==> config.mk <==
export PLATFORM = asap7
export DESIGN_NAME = sample_capture_buffer
export DESIGN_NICKNAME = d
export VERILOG_FILES = /design/src/rtl/sample_capture_buffer.sv
export SDC_FILE = /design/constraint.sdc
export NUM_CORES = 1
export LEC_CHECK = 0
export BUFFER_PORTS_ARGS = -buffer_cell BUFx2_ASAP7_75t_R
export CORE_UTILIZATION = 45
export CORNER = TC
export DETAILED_ROUTE_END_ITERATION = 8
export PLACE_DENSITY = 0.6
export SLEW_MARGIN = 5
export SYNTH_ARGS = -nofsm -noshare
export SYNTH_HDL_FRONTEND = slang
export SYNTH_SLANG_ARGS = --single-unit
export TNS_END_PERCENT = 50
==> constraint.sdc <==
# times in ps, capacitances in fF
create_clock -name clk -period 463 [get_ports clk]
set_input_delay 92.6 -clock clk [delete_from_list [all_inputs] [get_ports clk]]
set_output_delay 92.6 -clock clk [all_outputs]
set_load 10 [all_outputs]
==> src/rtl/sample_capture_buffer.sv <==
// Captures one sample_in word per qualified trigger rising edge into a circular buffer.
// Capture stops on the detector's stop pulse; a registered read port drains the buffer.
module sample_capture_buffer #(
   parameter int DATA_WIDTH = 16,
   parameter int DEPTH      = 16,
   parameter int ADDR_WIDTH = $clog2(DEPTH)
) (
   input  logic                  clk,
   input  logic                  resetb,
   input  logic                  address_enable,
   input  logic                  sample_trig,
   input  logic                  stop,
   input  logic [DATA_WIDTH-1:0] sample_in,
   input  logic                  clear,
   input  logic                  rd_req,
   output logic [DATA_WIDTH-1:0] rd_data,
   output logic                  rd_valid,
   output logic [ADDR_WIDTH:0]   count,
   output logic                  empty,
   output logic                  full,
   output logic                  overflow,
   output logic                  frozen
);

   typedef enum logic [1:0] {IDLE, ARMED, FROZEN} state_t;

   state_t                  state;
   logic                    trig_q;
   logic [ADDR_WIDTH-1:0]   wr_ptr;
   logic [ADDR_WIDTH-1:0]   rd_ptr;
   logic [DATA_WIDTH-1:0]   mem [DEPTH];

   logic capture;
   logic do_wr;
   logic do_rd;

   assign empty    = (count == '0);
   assign full     = (count == (ADDR_WIDTH+1)'(DEPTH));
   assign frozen   = (state == FROZEN);

   // Fullness is judged on the pre-edge count, so a read never frees a slot
   // for a capture in the same cycle.
   assign capture  = sample_trig & ~trig_q & address_enable & (state == ARMED);
   assign do_wr    = capture & ~full & ~clear;
   assign do_rd    = rd_req & ~empty & ~clear;

   always_ff @(posedge clk) begin
      if (resetb && do_wr)
         mem[wr_ptr] <= sample_in;
   end

   always_ff @(posedge clk) begin
      if (!resetb) begin
         state    <= IDLE;
         trig_q   <= 1'b0;
         wr_ptr   <= '0;
         rd_ptr   <= '0;
         count    <= '0;
         overflow <= 1'b0;
         rd_valid <= 1'b0;
         rd_data  <= '0;
      end else if (clear) begin
         // rd_data intentionally holds across a soft clear
         state    <= IDLE;
         trig_q   <= 1'b0;
         wr_ptr   <= '0;
         rd_ptr   <= '0;
         count    <= '0;
         overflow <= 1'b0;
         rd_valid <= 1'b0;
      end else begin
         trig_q   <= sample_trig;
         rd_valid <= do_rd;
         if (do_rd) begin
            rd_data <= mem[rd_ptr];
            rd_ptr  <= rd_ptr + ADDR_WIDTH'(1);
         end
         if (do_wr)
            wr_ptr <= wr_ptr + ADDR_WIDTH'(1);
         if (capture && full)
            overflow <= 1'b1;
         case ({do_wr, do_rd})
            2'b10:   count <= count + (ADDR_WIDTH+1)'(1);
            2'b01:   count <= count - (ADDR_WIDTH+1)'(1);
            default: count <= count;
         endcase
         case (state)
            IDLE:    if (address_enable) state <= ARMED;
            ARMED:   if (stop)           state <= FROZEN;
            default: state <= state;
         endcase
      end
   end

endmodule

Yosys cells after proc, flatten, opt, wreduce, memory -nomap -nowiden
Memories as Yosys holds them, arrays and structs flattened. A register that Yosys moved wholly into a read port is not among the register bits.
Index checks and enable logic that the tools add are counted.
{"block": "op_classes", "n_addsub": 4, "n_eq_ne": 7, "mux": 6, "bitwise": 12, "n_reduce_logical": 10}
{"cell": "$pmux 5 s2", "n": 1}
{"cell": "$add 4x1->4 const B", "n": 2}
{"cell": "$and 1x1->1", "n": 7}
{"cell": "$add 5x1->5 const B", "n": 1}
{"cell": "$eq 5x5->1 const B", "n": 1}
{"cell": "$logic_not 5->1", "n": 1}
{"cell": "$not 1->1", "n": 5}
{"cell": "$sub 5x1->5 const B", "n": 1}
{"cell": "$eq 2x1->1 const B", "n": 2}
{"cell": "$eq 2x2->1 const B", "n": 2}
{"cell": "$mux 2", "n": 2}
{"cell": "$ne 2x2->1 const B", "n": 2}
{"cell": "$pmux 2 s2", "n": 1}
{"cell": "$reduce_bool 2->1", "n": 2}
{"cell": "$reduce_and 3->1", "n": 1}
{"cell": "$logic_and 1x1->1", "n": 2}
{"cell": "$logic_not 2->1", "n": 1}
{"cell": "$mux 1", "n": 2}
{"cell": "$reduce_and 2->1", "n": 1}
{"cell": "$reduce_or 2->1", "n": 1}
{"cell": "$logic_not 1->1", "n": 1}
{"block": "word_totals", "reg_bits": 18, "ram_bits": 256, "inputBits": 23, "output_inout_bits": 26, "wordCells": 47, "memories": 1}
{"memory": "mem", "depth": 16, "word_bits": 16, "rd": 1, "rd_ports_with_merged_regs": 1, "write_ports": 1, "line": "31", "rtl": "logic [DATA_WIDTH-1:0] mem [DEPTH];"}

Longest topological paths before layout
Gate-level depths: netlist of the first run.
{"block": "depth", "ltp_word": 9, "depth_mapped": 10}

Worst setup path after synthesis of the first run
No wires, ideal clock.
{"block": "synth_timing", "path_kind": "register -> register", "start": "reg count[3]", "end": "reg count[3]", "arrival_ps": 424.3, "path_slack_ps": 32.3, "stages_incl_launch_ff": 11, "path_buffers": 0, "synth_period_minus_slack_ps": 430.7, "cell_sequence": "DFFHQNx1 > AND5x2 > NOR3x1 > AND2x4 > FAx1 > INVx1 > FAx1 > INVx1 > AND3x1 > OA211x2 > OR3x1"}
{"block": "synth_via", "elab_chain_cells": 6, "word_cells_on_any_way": 14, "classes_between": "add/sub (2); eq/ne (3); mux (1); bitwise (6); reduce/logical (2)"}
{"element": "start, declared", "line": "18", "rtl": "output logic [ADDR_WIDTH:0] count,"}
{"element": "start signal, assigned", "line": "83", "rtl": "2'b10: count <= count + (ADDR_WIDTH+1)'(1);"}
{"element": "start signal, assigned", "line": "84", "rtl": "2'b01: count <= count - (ADDR_WIDTH+1)'(1);"}
{"element": "start signal, assigned", "line": "85", "rtl": "default: count <= count;"}
{"element": "$logic_not 5->1 *", "line": "37", "rtl": "assign empty = (count == '0);"}
{"element": "named net empty", "line": "19", "rtl": "output logic empty,"}
{"element": "$not 1->1 *", "line": "45", "rtl": "assign do_rd = rd_req & ~empty & ~clear;"}
{"element": "$and 1x1->1 * (2 in series)", "line": "45"}
{"element": "$eq 2x1->1 / $eq 2x2->1 (equally long branches)", "line": "82", "rtl": "case ({do_wr, do_rd})"}
{"element": "$pmux 5 s2 / $reduce_bool 2->1 (equally long branches)"}
Mark *: on every way through the listed nets, which the timed path passes. The rest lies on a longest branch.
A chain may end at the register's enable or synchronous reset.

Final worst setup path of the first run
{"block": "layout_timing", "start": "reg count[3]", "end": "reg count[3]"}
{"block": "layout_via", "elab_chain_cells": 6, "word_cells_on_any_way": 14, "classes_between": "add/sub (2); eq/ne (3); mux (1); bitwise (6); reduce/logical (2)"}
{"element": "$eq 5x5->1 / $logic_not 5->1 (equally long branches)", "line": "38, 37"}
{"element": "$not 1->1, on equally long branches", "line": "44, 45"}
{"element": "$and 1x1->1, on equally long branches (2 in series)", "line": "44, 45"}
{"element": "$eq 2x1->1 / $eq 2x2->1 (equally long branches)", "line": "82"}
{"element": "$pmux 5 s2 / $reduce_bool 2->1 (equally long branches)"}
Parallel ways exist; a longest one is shown, timed or not.

==> impl_metrics.sql, run 1 <==
INSERT INTO impl_metrics (metric_group, metric, value, unit) VALUES
('run_status', 'run_status', 'finished, final reports clean', ''),
('drt', 'drt-m2-wl', '1860', 'um'),
('finish', 'final_layout_size_suffix_gt1_share', '37.5', '%'),
('power', 'power_density_normalized_to_cell_area', '6900', 'nW/um^2'),
('critical_path', 'timing.critical_path.fanout_max', '7', ''),
('finish', 'multi_input_area', '96.7', 'um^2'),
('critical_path', 'critical_path.max_stage_delay', '72', 'ps'),
('clocking', 'post_cts.resized_instances', '0', ''),
('timing', 'fin_setup_tns', '0', 'ps'),
('clocking', 'number_of_buffers_on_the_longest_clock_path', '3', ''),
('synth', 'synth_cells', '1525', ''),
('power', 'vdd.ir_drop.worst', '3.62', 'mV'),
('drt', 'drc', '0', ''),
('floorplanning', 'io_pins', '49', ''),
('placed_design', 'gpl.final_weighted_congestion', '0.543', ''),
('synth', 'synth-simple-area-share', '24.3', '%'),
('timing', 'slew_violations', '0', ''),
('clocking', 'cts.reportedPaths.clkPinSlew', '15', 'ps'),
('finish', 'antennaDiodeCount', '0', ''),
('drt', 'detail_route.vias_per_cell', '7.57', ''),
('critical_path', 'crit_end', 'count[3]', ''),
('synth', 'synth_fp_nets', '1550', ''),
('synth', 'synthesis.area_per_instance', '0.129', 'um^2'),
('critical_path', 'timing.critical_path.cells', 'AND4x2 -> OR4x1 -> AND2x4 -> FAx1 -> INVx1 -> FAx1 -> INVx1 -> AND3x1 -> OA211x2 -> OR3x1', ''),
('floorplanning', 'floorplan.initialDensity', '45.3', '%'),
('synth', 'netlist-cell-type-count', '35', ''),
('drt', 'm3_wirelength', '1890', 'um'),
('drt', 'drt_iter0_markers', '208', ''),
('floorplanning', 'die_area', '524', 'um^2'),
('timing', 'post_route_minimum_period', '392', 'ps'),
('placed_design', 'dpl_wire_length', '2500', 'um'),
('power', 'leakage', '224', 'nW'),
('global_routing', 'routing_layer_with_the_top_usage_in_global_route', 'M2', ''),
('global_routing', 'gr-usage-all-layers', '9.44', '%'),
('critical_path', 'r2r-start', 'count[3]', ''),
('clocking', 'cts.hold.buffers_added', '0', ''),
('clocking', 'postCtsSetupBuffers', '0', ''),
('clocking', 'clock_latency', '99', 'ps'),
('global_routing', 'm3_usage', '17.7', '%'),
('drt', 'm4_length', '283', 'um'),
('critical_path', 'criticalPathCategory', 'reg -> reg', ''),
('timing', 'grt_setup_unrepaired', 'no', ''),
('global_routing', 'largest_net_degree_at_the_start_of_global_routing', '104', ''),
('critical_path', 'worst_setup_path_end_kind', 'register', ''),
('finish', 'filler_cells_inserted', '2230', ''),
('critical_path', 'start_kind', 'register', ''),
('timing', 'timing.clock.skew', '6.44', 'ps'),
('synth', 'synth-xor-area-share', '0.408', '%'),
('drt', 'antenna_left', '0', ''),
('timing', 'max_slew.worst_pin.slew', '234', 'ps'),
('timing', 'setup_viol', '0', ''),
('synth', 'yosys_register_bits', '290', ''),
('critical_path', 'worstPathRequired', '558', 'ps'),
('clocking', 'htree_levels', '2', ''),
('critical_path', 'logic_depth_of_the_worst_register_to_register_path', '10', ''),
('floorplanning', 'die_width', '22.9', 'um'),
('placed_design', 'port-buffer-count', '48', ''),
('floorplanning', 'vert_die_dim', '22.9', 'um'),
('floorplanning', 'num_rows', '77', ''),
('critical_path', 'reg2reg_to', 'count[3]', ''),
('global_routing', 'first_global_vias', '11300', ''),
('min_path', 'hold-path-cell-count', '2', ''),
('global_routing', 'm4_resource_use_gr', '2.16', '%'),
('finish', 'seq_area', '84.6', 'um^2'),
('clocking', 'cts_root_buf', 'BUFx4_ASAP7_75t_R', ''),
('clocking', 'total_number_of_clock_tree_sinks', '290', ''),
('timing', 'finalHoldViolations', '0', ''),
('finish', 'finalNetCount', '1552', ''),
('global_routing', 'grt_util_m2', '24.2', '%'),
('critical_path', 'critPathSlowestCell', 'DFFHQNx1_ASAP7_75t_R', ''),
('drt', 'routed_wire_length_per_instance', '2.44', 'um');
-- critical path, delay by kind of cell, from the launching register on --
family	cells	cell delay (ps)
flip-flops	1	72
buffers and inverters	2	39
AND/OR/NAND/NOR	5	161
adder cells (fa/ha/maj)	2	77
AO/OA/AOI/OAI	1	36
-- registers in the layout (all words and copies together) (netlist names), 2 cells and up --
signal	cells
count	5
mem	256
rd_data	16
rd_ptr	4
state	2
wr_ptr	4
-- through the flow --
step	hold WS, ps	cell area [um^2]	util (%)	worst slack, ps	instances
floorplan	62.8	196	-	32.3	1525
global placement	64.3	199	45.8	62.2	1642
detailed placement	64.0	199	45.8	58.2	1642
CTS	8.08	207	47.8	71.3	1705
global route	4.29	207	47.8	57.4	1705
finish	12.7	207	47.8	70.9	1705
-- layout make-up --
cell class,instances,share of cell area (%)
clock inverter,2,0.0704
inverter,114,2.44
tap,154,2.17
multi-input combinational,996,46.7
timing repair buffer,88,3.69
sequential,290,40.9
clock buffer,61,4.02
-- per-layer routing --
layer / vias up / share of wire, %
M7: - / 0
M2: 7219 / 45
M4: 67 / 6.8
M3: 558 / 45
M1: 5070 / -
M5: 0 / 3.0
M6: 0 / 0
-- power by group --
group | switching [mW] | leakage [nW] | internal, mW
clock network | 0.265 | 10.8 | 0.326
logic | 0.0317 | 151 | 0.0398
registers | 0.00772 | 62.0 | 0.759
-- synthesized netlist by cell type (all sizes together) --
library cell / instances / area (um^2)
DFFHQN: 290 / 84.6
AOI22: 17 / 2.48
NOR2: 21 / 1.84
NOR3: 1 / 0.160
OR2: 3 / 0.262
AOI211: 1 / 0.175
INV: 114 / 5.04
OR3: 68 / 5.99
OA21: 244 / 24.9
AOI221: 3 / 0.612
NAND2: 332 / 29.1
OR5: 2 / 0.233
NAND3: 1 / 0.160
AOI21: 2 / 0.233
FA: 2 / 0.408
XNOR2: 5 / 0.802
OAI21: 8 / 0.933
AND2: 64 / 5.66
BUF: 125 / 10.1
OA211: 102 / 11.9
AO21: 75 / 6.56
AND5: 1 / 0.292
AND4: 4 / 0.423
AND3: 33 / 2.89
OR4: 7 / 0.729
-- logic make-up after synthesis --
| kind of cell | Yosys count |
|---|---|
| and+or+nand+nor | 537 |
| adders and majority gates | 2 |
| buffers and inverters | 239 |
| AOI/OAI and AO/OA | 452 |
| xor gates and xnor gates | 5 |
| DFF | 290 |
-- worst min path at each step --
stage                  to         from  slack [ps]
2_1_floorplan  mem[8][13]   mem[8][13]          63
3_3_place_gp   mem[10][1]   mem[10][1]          64
3_5_place_dp   mem[6][10]   mem[6][10]          64
4_1_cts            trig_q  sample_trig           8
5_1_grt            trig_q  sample_trig           4
6_report           trig_q  sample_trig          13
-- placed cells by master (no fill, tap or decap), drive strengths merged --
cell	n
DFFHQN	290
AND4	4
NOR2	21
OA211	102
AND3	33
AOI221	3
AOI21	2
AND2	64
OR2	3
OAI21	8
OR3	68
NAND3	1
AOI211	1
INV	116
AO21	75
NAND2	332
OA21	244
XNOR2	5
AND5	1
BUF	149
NOR3	1
OR4	7
OR5	2
AOI22	17
FA	2
Power figures use the tool's default switching activity.
==> inputs of run 2 (changes only) <==
==> constraint.sdc (replaced) <==
# times in ps, capacitances in fF
create_clock -name clk -period 387 [get_ports clk]
set_input_delay 77.4 -clock clk [delete_from_list [all_inputs] [get_ports clk]]
set_output_delay 77.4 -clock clk [all_outputs]
set_load 10 [all_outputs]
==> run 2 against run 1 <==
Against the previous run:
- non-clock buffer count grew 12
- sequential power grew 20%
- maximum frequency grew 6.6%
- highest routed layer unchanged
==> impl_metrics.sql, run 2 (same netlist as run 1, synthesis figures left out) <==
INSERT INTO impl_metrics (metric_group, metric, value, unit) VALUES
('timing', 'timing.clock.skew', '7.88', 'ps'),
('finish', 'final_util', '48.4', '%'),
('drt', 'm3_wirelength', '2020', 'um'),
('placed_design', 'place_inst', '1653', ''),
('drt', 'first_pass_iters', '4', ''),
('clocking', 'cts.hold.buffers_added', '1', ''),
('timing', 'grt_setup_unrepaired', 'no', ''),
('drt', 'drt-m2-wl', '1800', 'um'),
('timing', 'post_route_minimum_period', '368', 'ps'),
('power', 'leakage', '230', 'nW'),
('floorplanning', 'num_rows', '77', ''),
('floorplanning', 'vert_die_dim', '22.9', 'um'),
('timing', 'setup_viol', '0', ''),
('clocking', 'cts_inserted_buffers', '37', ''),
('floorplanning', 'floorplan.initialDensity', '45.3', '%'),
('global_routing', 'grt_pass1_wl', '6390', 'um'),
('critical_path', 'criticalPathCategory', 'reg -> reg', ''),
('min_path', 'worstHoldPathType', 'in -> reg', ''),
('drt', 'final_routed_wirelength_across_all_metal_layers', '4230', 'um'),
('clocking', 'htree_levels', '2', ''),
('clocking', 'number_of_buffers_on_the_longest_clock_path', '3', ''),
('clocking', 'cts_root_buf', 'BUFx4_ASAP7_75t_R', ''),
('run_status', 'run_status', 'finished, final reports clean', ''),
('global_routing', 'largest_net_degree_at_the_start_of_global_routing', '96', ''),
('power', 'finalPower', '1.74', 'mW'),
('timing', 'worst_slack', '19.1', 'ps'),
('finish', 'largest_reg_flops', '256', ''),
('drt', 'routed-via-count', '13100', ''),
('clocking', 'postCtsSetupBuffers', '0', ''),
('clocking', 'total_number_of_clock_tree_sinks', '290', ''),
('critical_path', 'worstPathRequired', '481', 'ps'),
('finish', 'layout_top_registers', 'mem (256), rd_data (16), count (5)', ''),
('global_routing', 'gr-usage-all-layers', '9.57', '%'),
('power', 'vdd.ir_drop.worst', '2.89', 'mV'),
('timing', 'period_utilisation_layout', '95.1', '%'),
('clocking', 'clock_latency', '101', 'ps'),
('finish', 'stdcell_area', '210', 'um^2'),
('global_routing', 'first_global_vias', '11500', ''),
('floorplanning', 'io_pins', '49', ''),
('drt', 'detail_route.vias_per_cell', '7.60', ''),
('critical_path', 'timing.critical_path.fanout_max', '5', ''),
('drt', 'drt_iter0_markers', '253', ''),
('critical_path', 'start_kind', 'register', ''),
('drt', 'antenna_left', '0', ''),
('placed_design', 'dpl_wire_length', '2560', 'um'),
('floorplanning', 'die_area', '524', 'um^2'),
('placed_design', 'gpl.final_weighted_congestion', '0.551', ''),
('finish', 'antennaDiodeCount', '0', ''),
('critical_path', 'worst_setup_path_end_kind', 'register', ''),
('finish', 'area_delta_synth_final', '6.71', '%'),
('critical_path', 'cp_data_arrival_time', '462', 'ps'),
('finish', 'final_layout_size_suffix_gt1_share', '38.0', '%'),
('timing', 'slew_violations', '0', ''),
('timing', 'relSlewSlack', '51.2', '%'),
('drt', 'm4_length', '313', 'um'),
('timing', 'hold_ws', '15.7', 'ps'),
('finish', 'top_register', 'mem', ''),
('finish', 'final_cells', '1718', ''),
('timing', 'fin_setup_tns', '0', 'ps'),
('clocking', 'tritoncts', 'built', ''),
('timing', 'finalHoldViolations', '0', ''),
('floorplanning', 'die_width', '22.9', 'um'),
('power', 'power_density_normalized_to_cell_area', '8290', 'nW/um^2'),
('clocking', 'post_cts.resized_instances', '0', ''),
('drt', 'routed_wire_length_per_instance', '2.46', 'um'),
('placed_design', 'port-buffer-count', '48', ''),
('placed_design', 'placement.cell_area', '201', 'um^2'),
('clocking', 'cts.reportedPaths.clkPinSlew', '15', 'ps'),
('floorplanning', 'placeableCoreArea', '433', 'um^2'),
('timing', 'fmax', '2.72', 'GHz'),
('global_routing', 'global_route.overflow_total', '0', ''),
('finish', 'layout_commonest_cell', 'NAND2x1_ASAP7_75t_R', ''),
('drt', 'drc', '0', ''),
('placed_design', 'place_worst_setup_slack', '12.5', 'ps'),
('timing', 'max_slew.worst_pin.slew', '156', 'ps'),
('job', 'cap_violations', '0', ''),
('finish', 'finalNetCount', '1564', ''),
('finish', 'final_cell_mix', 'NAND2x1_ASAP7_75t_R, DFFHQNx1_ASAP7_75t_R, OA21x2_ASAP7_75t_R', '');
-- run 2: metal layers --
layer  share of wire [%]  GRT usage (%)
M7                     0              0
M4                   7.4           2.22
M2                    42           23.4
M6                     0              0
M5                   2.3           1.86
M3                    48           19.1
-- run 2: worst max-delay path, stage by stage (launching register included) --
cell and delay [ps]:
DFFHQNx1_ASAP7_75t_R 66, AND4x2_ASAP7_75t_R 37, OR4x1_ASAP7_75t_R 45, AND2x4_ASAP7_75t_R 30
FAx1_ASAP7_75t_R 33, INVx1_ASAP7_75t_R 21, FAx1_ASAP7_75t_R 36, INVx1_ASAP7_75t_R 15
AND3x1_ASAP7_75t_R 18, OA211x2_ASAP7_75t_R 34, OR3x1_ASAP7_75t_R 27
-- run 2: final timing paths --
check              start          to  slack (ps)  cells past startpoint
max             count[3]    count[3]          19                     10
min          sample_trig      trig_q          16                      3
max reg2reg     count[3]    count[3]          19                     10
min reg2reg   mem[8][13]  mem[8][13]          64                      2
-- run 2: final cells by class --
type	count	area [um^2]
fill	2246	224
tap	154	4.49
timing repair buffer	100	9.72
multi-input combinational	996	96.9
inverter	114	5.04
clock buffer	64	8.85
sequential	290	84.6
-- run 2: power by group --
part | internal (mW) | switching (mW) | total, mW
registers | 0.908 | 0.00907 | 0.917
clock network | 0.413 | 0.319 | 0.732
logic | 0.0483 | 0.0404 | 0.0888
==> inputs of run 3 (changes only) <==
--- a/config.mk
+++ b/config.mk
@@ -5,11 +5,14 @@
 export SDC_FILE = /design/constraint.sdc
 export NUM_CORES = 1
 export LEC_CHECK = 0
+export ABC_CLOCK_PERIOD_IN_PS = 387
 export BUFFER_PORTS_ARGS = -buffer_cell BUFx2_ASAP7_75t_R
+export CORE_ASPECT_RATIO = 1.1
 export CORE_UTILIZATION = 45
 export CORNER = TC
 export DETAILED_ROUTE_END_ITERATION = 8
 export PLACE_DENSITY = 0.6
+export SETUP_SLACK_MARGIN = 15.0
 export SLEW_MARGIN = 5
 export SYNTH_ARGS = -nofsm -noshare
 export SYNTH_HDL_FRONTEND = slang
==> run 3 against run 2 <==
Against the previous run:
- clock power shrank 6.8%
- via count decreased by 0.93%
- sequential power hardly changed
- maximum frequency increased by 1.4%
- power is 3.1% lower
- critical path depth stayed put
- first-iteration DRC count fell by 22%
- core utilization about the same
- final area fell by 0.85%
- count of clock-buffer cells in the layout down 38
- sequential share of layout area rose by 0.35 points
- clock skew increased by 0.44 ps
- largest cell class unchanged
==> impl_metrics.sql, run 3 (same netlist as run 1, synthesis figures left out) <==
INSERT INTO impl_metrics (metric_group, metric, value, unit) VALUES
('min_path', 'worstHoldPathType', 'in -> reg', ''),
('clocking', 'cts.hold.buffers_added', '0', ''),
('finish', 'layout_commonest_cell', 'NAND2x1_ASAP7_75t_R', ''),
('critical_path', 'criticalPathCategory', 'reg -> reg', ''),
('clocking', 'total_number_of_clock_tree_sinks', '290', ''),
('timing', 'finalHoldViolations', '0', ''),
('clocking', 'tritoncts', 'built', ''),
('timing', 'post_route_minimum_period', '363', 'ps'),
('critical_path', 'critical_path.max_stage_delay', '64', 'ps'),
('power', 'power_density_normalized_to_cell_area', '8100', 'nW/um^2'),
('drt', 'routed_wire_length_per_instance', '2.46', 'um'),
('global_routing', 'global_route.overflow_total', '0', ''),
('drt', 'final_routed_wirelength_across_all_metal_layers', '4180', 'um'),
('clocking', 'post_cts.resized_instances', '0', ''),
('global_routing', 'first_global_vias', '11400', ''),
('placed_design', 'place_inst', '1657', ''),
('drt', 'first_pass_iters', '4', ''),
('run_status', 'run_status', 'finished, final reports clean', ''),
('power', 'power.share.sequential', '54.3', '%'),
('power', 'finalPower', '1.68', 'mW'),
('clocking', 'clock_latency', '87', 'ps'),
('global_routing', 'largest_net_degree_at_the_start_of_global_routing', '91', ''),
('finish', 'final_util', '48.4', '%'),
('critical_path', 'start_kind', 'register', ''),
('floorplanning', 'io_pins', '49', ''),
('timing', 'timing.clock.skew', '8.32', 'ps'),
('power', 'share_comb_of_total_power', '5.2', '%'),
('critical_path', 'timing.critical_path.fanout_max', '5', ''),
('critical_path', 'cp_data_arrival_time', '437', 'ps'),
('clocking', 'number_of_buffers_on_the_longest_clock_path', '3', ''),
('critical_path', 'timing.critical_path.cells', 'AND4x2 -> OR4x1 -> AND2x4 -> FAx1 -> INVx1 -> FAx1 -> BUFx3 -> BUFx3 -> AND4x1 -> OR3x1', ''),
('placed_design', 'port-buffer-count', '48', ''),
('timing', 'grt_setup_unrepaired', 'no', ''),
('drt', 'routed-via-count', '12900', ''),
('drt', 'drt_iter0_markers', '198', ''),
('power', 'power.switching', '0.360', 'mW'),
('timing', 'period_utilisation_layout', '93.7', '%'),
('timing', 'fmax', '2.76', 'GHz'),
('finish', 'filler_cells_inserted', '2140', ''),
('clocking', 'htree_levels', '1', ''),
('floorplanning', 'num_rows', '80', ''),
('critical_path', 'worst_setup_path_end_kind', 'register', ''),
('finish', 'layout_top_registers', 'mem (256), rd_data (16), count (5)', ''),
('finish', 'final_cells', '1696', ''),
('finish', 'largest_reg_flops', '256', ''),
('global_routing', 'grt_pass1_wl', '6320', 'um'),
('finish', 'area_delta_synth_final', '5.81', '%'),
('placed_design', 'placement.cell_area', '200', 'um^2'),
('power', 'vdd.ir_drop.worst', '3.60', 'mV'),
('clocking', 'cts_inserted_buffers', '17', ''),
('power', 'p_int', '1.32', 'mW'),
('drt', 'drc', '0', ''),
('finish', 'top_register', 'mem', ''),
('critical_path', 'worstPathRequired', '462', 'ps'),
('finish', 'final_layout_size_suffix_gt1_share', '36.9', '%'),
('placed_design', 'dpl_wire_length', '2550', 'um'),
('clocking', 'postCtsSetupBuffers', '0', ''),
('finish', 'final_cell_mix', 'NAND2x1_ASAP7_75t_R, DFFHQNx1_ASAP7_75t_R, OA21x2_ASAP7_75t_R', ''),
('timing', 'fin_setup_tns', '0', 'ps'),
('power', 'switching_share', '21.4', '%'),
('floorplanning', 'floorplan.initialDensity', '45.8', '%'),
('global_routing', 'gr-usage-all-layers', '9.51', '%'),
('drt', 'detail_route.vias_per_cell', '7.63', ''),
('finish', 'stdcell_area', '208', 'um^2'),
('drt', 'antenna_left', '0', ''),
('floorplanning', 'placeableCoreArea', '429', 'um^2'),
('timing', 'relSlewSlack', '53.0', '%'),
('clocking', 'cts.reportedPaths.clkPinSlew', '16', 'ps'),
('floorplanning', 'vert_die_dim', '23.9', 'um'),
('clocking', 'cts_root_buf', 'BUFx8_ASAP7_75t_R', ''),
('finish', 'finalNetCount', '1551', ''),
('timing', 'max_slew.worst_pin.slew', '150', 'ps'),
('floorplanning', 'die_area', '524', 'um^2'),
('timing', 'slew_violations', '0', ''),
('power', 'leakage', '228', 'nW'),
('placed_design', 'gpl.final_weighted_congestion', '0.550', ''),
('floorplanning', 'die_width', '21.9', 'um'),
('job', 'cap_violations', '0', ''),
('critical_path', 'critPathSlowestCell', 'DFFHQNx1_ASAP7_75t_R', ''),
('power', 'pwr-share-clk', '40.5', '%'),
('finish', 'antennaDiodeCount', '0', ''),
('timing', 'setup_viol', '0', '');
## run 3: final cells by class
cell class              count  area, um^2  share of cell area [%]
clock buffers              26        6.78                    3.26
clock inverters             3       0.248                   0.119
repair buffers            107        9.59                    4.62
flip-flops and latches    290        84.6                    40.7
multi-input cells         996        96.9                    46.6
well taps                 160        4.67                    2.25
inverters                 114        5.04                    2.43
## run 3: final timing paths
| path | end | from | cells after the start | slack (ps) |
|---|---|---|---|---|
| hold / removal | trig_q | sample_trig | 2 | 11 |
| setup / recovery | count[3] | count[3] | 10 | 24 |
| setup reg to reg | count[3] | count[3] | 10 | 24 |
| hold reg to reg | mem[12][6] | mem[12][6] | 2 | 64 |
## run 3: layer usage
| layer | track usage, % | routed length [um] |
|---|---|---|
| M5 | 1.87 | 101 |
| M6 | 0 | 0 |
| M4 | 1.30 | 255 |
| M3 | 19.5 | 2010 |
| M2 | 23.5 | 1810 |
| M7 | 0 | 0 |
## run 3: power by group through the flow
stage / clock [mW] / sequential [mW] / combinational (mW)
floorplan: 0 / 0.943 / 0.0725
global placement: 0 / 0.944 / 0.0875
detailed placement: 0 / 0.944 / 0.0875
CTS: 0.689 / 0.916 / 0.0880
global route: 0.713 / 0.913 / 0.0926
finish: 0.682 / 0.914 / 0.0876
## run 3: per-stage QoR
| step | hold WS [ps] | setup slack [ps] |
|---|---|---|
| after detailed placement | 64.0 | 16.5 |
| final | 11.1 | 24.3 |
| after global placement | 64.2 | 19.6 |
| after floorplan | 62.8 | -14.1 |
| after CTS | 6.71 | 22.0 |
| after global routing | 6.61 | 15.4 |
## run 3: critical path: cells and delay by family, from the launching register on
kind                     cells  cell delay, ps
adder cells (fa/ha/maj)      2              67
buffers and inverters        3              68
flip-flops                   1              64
AND/OR/NAND/NOR              5             151
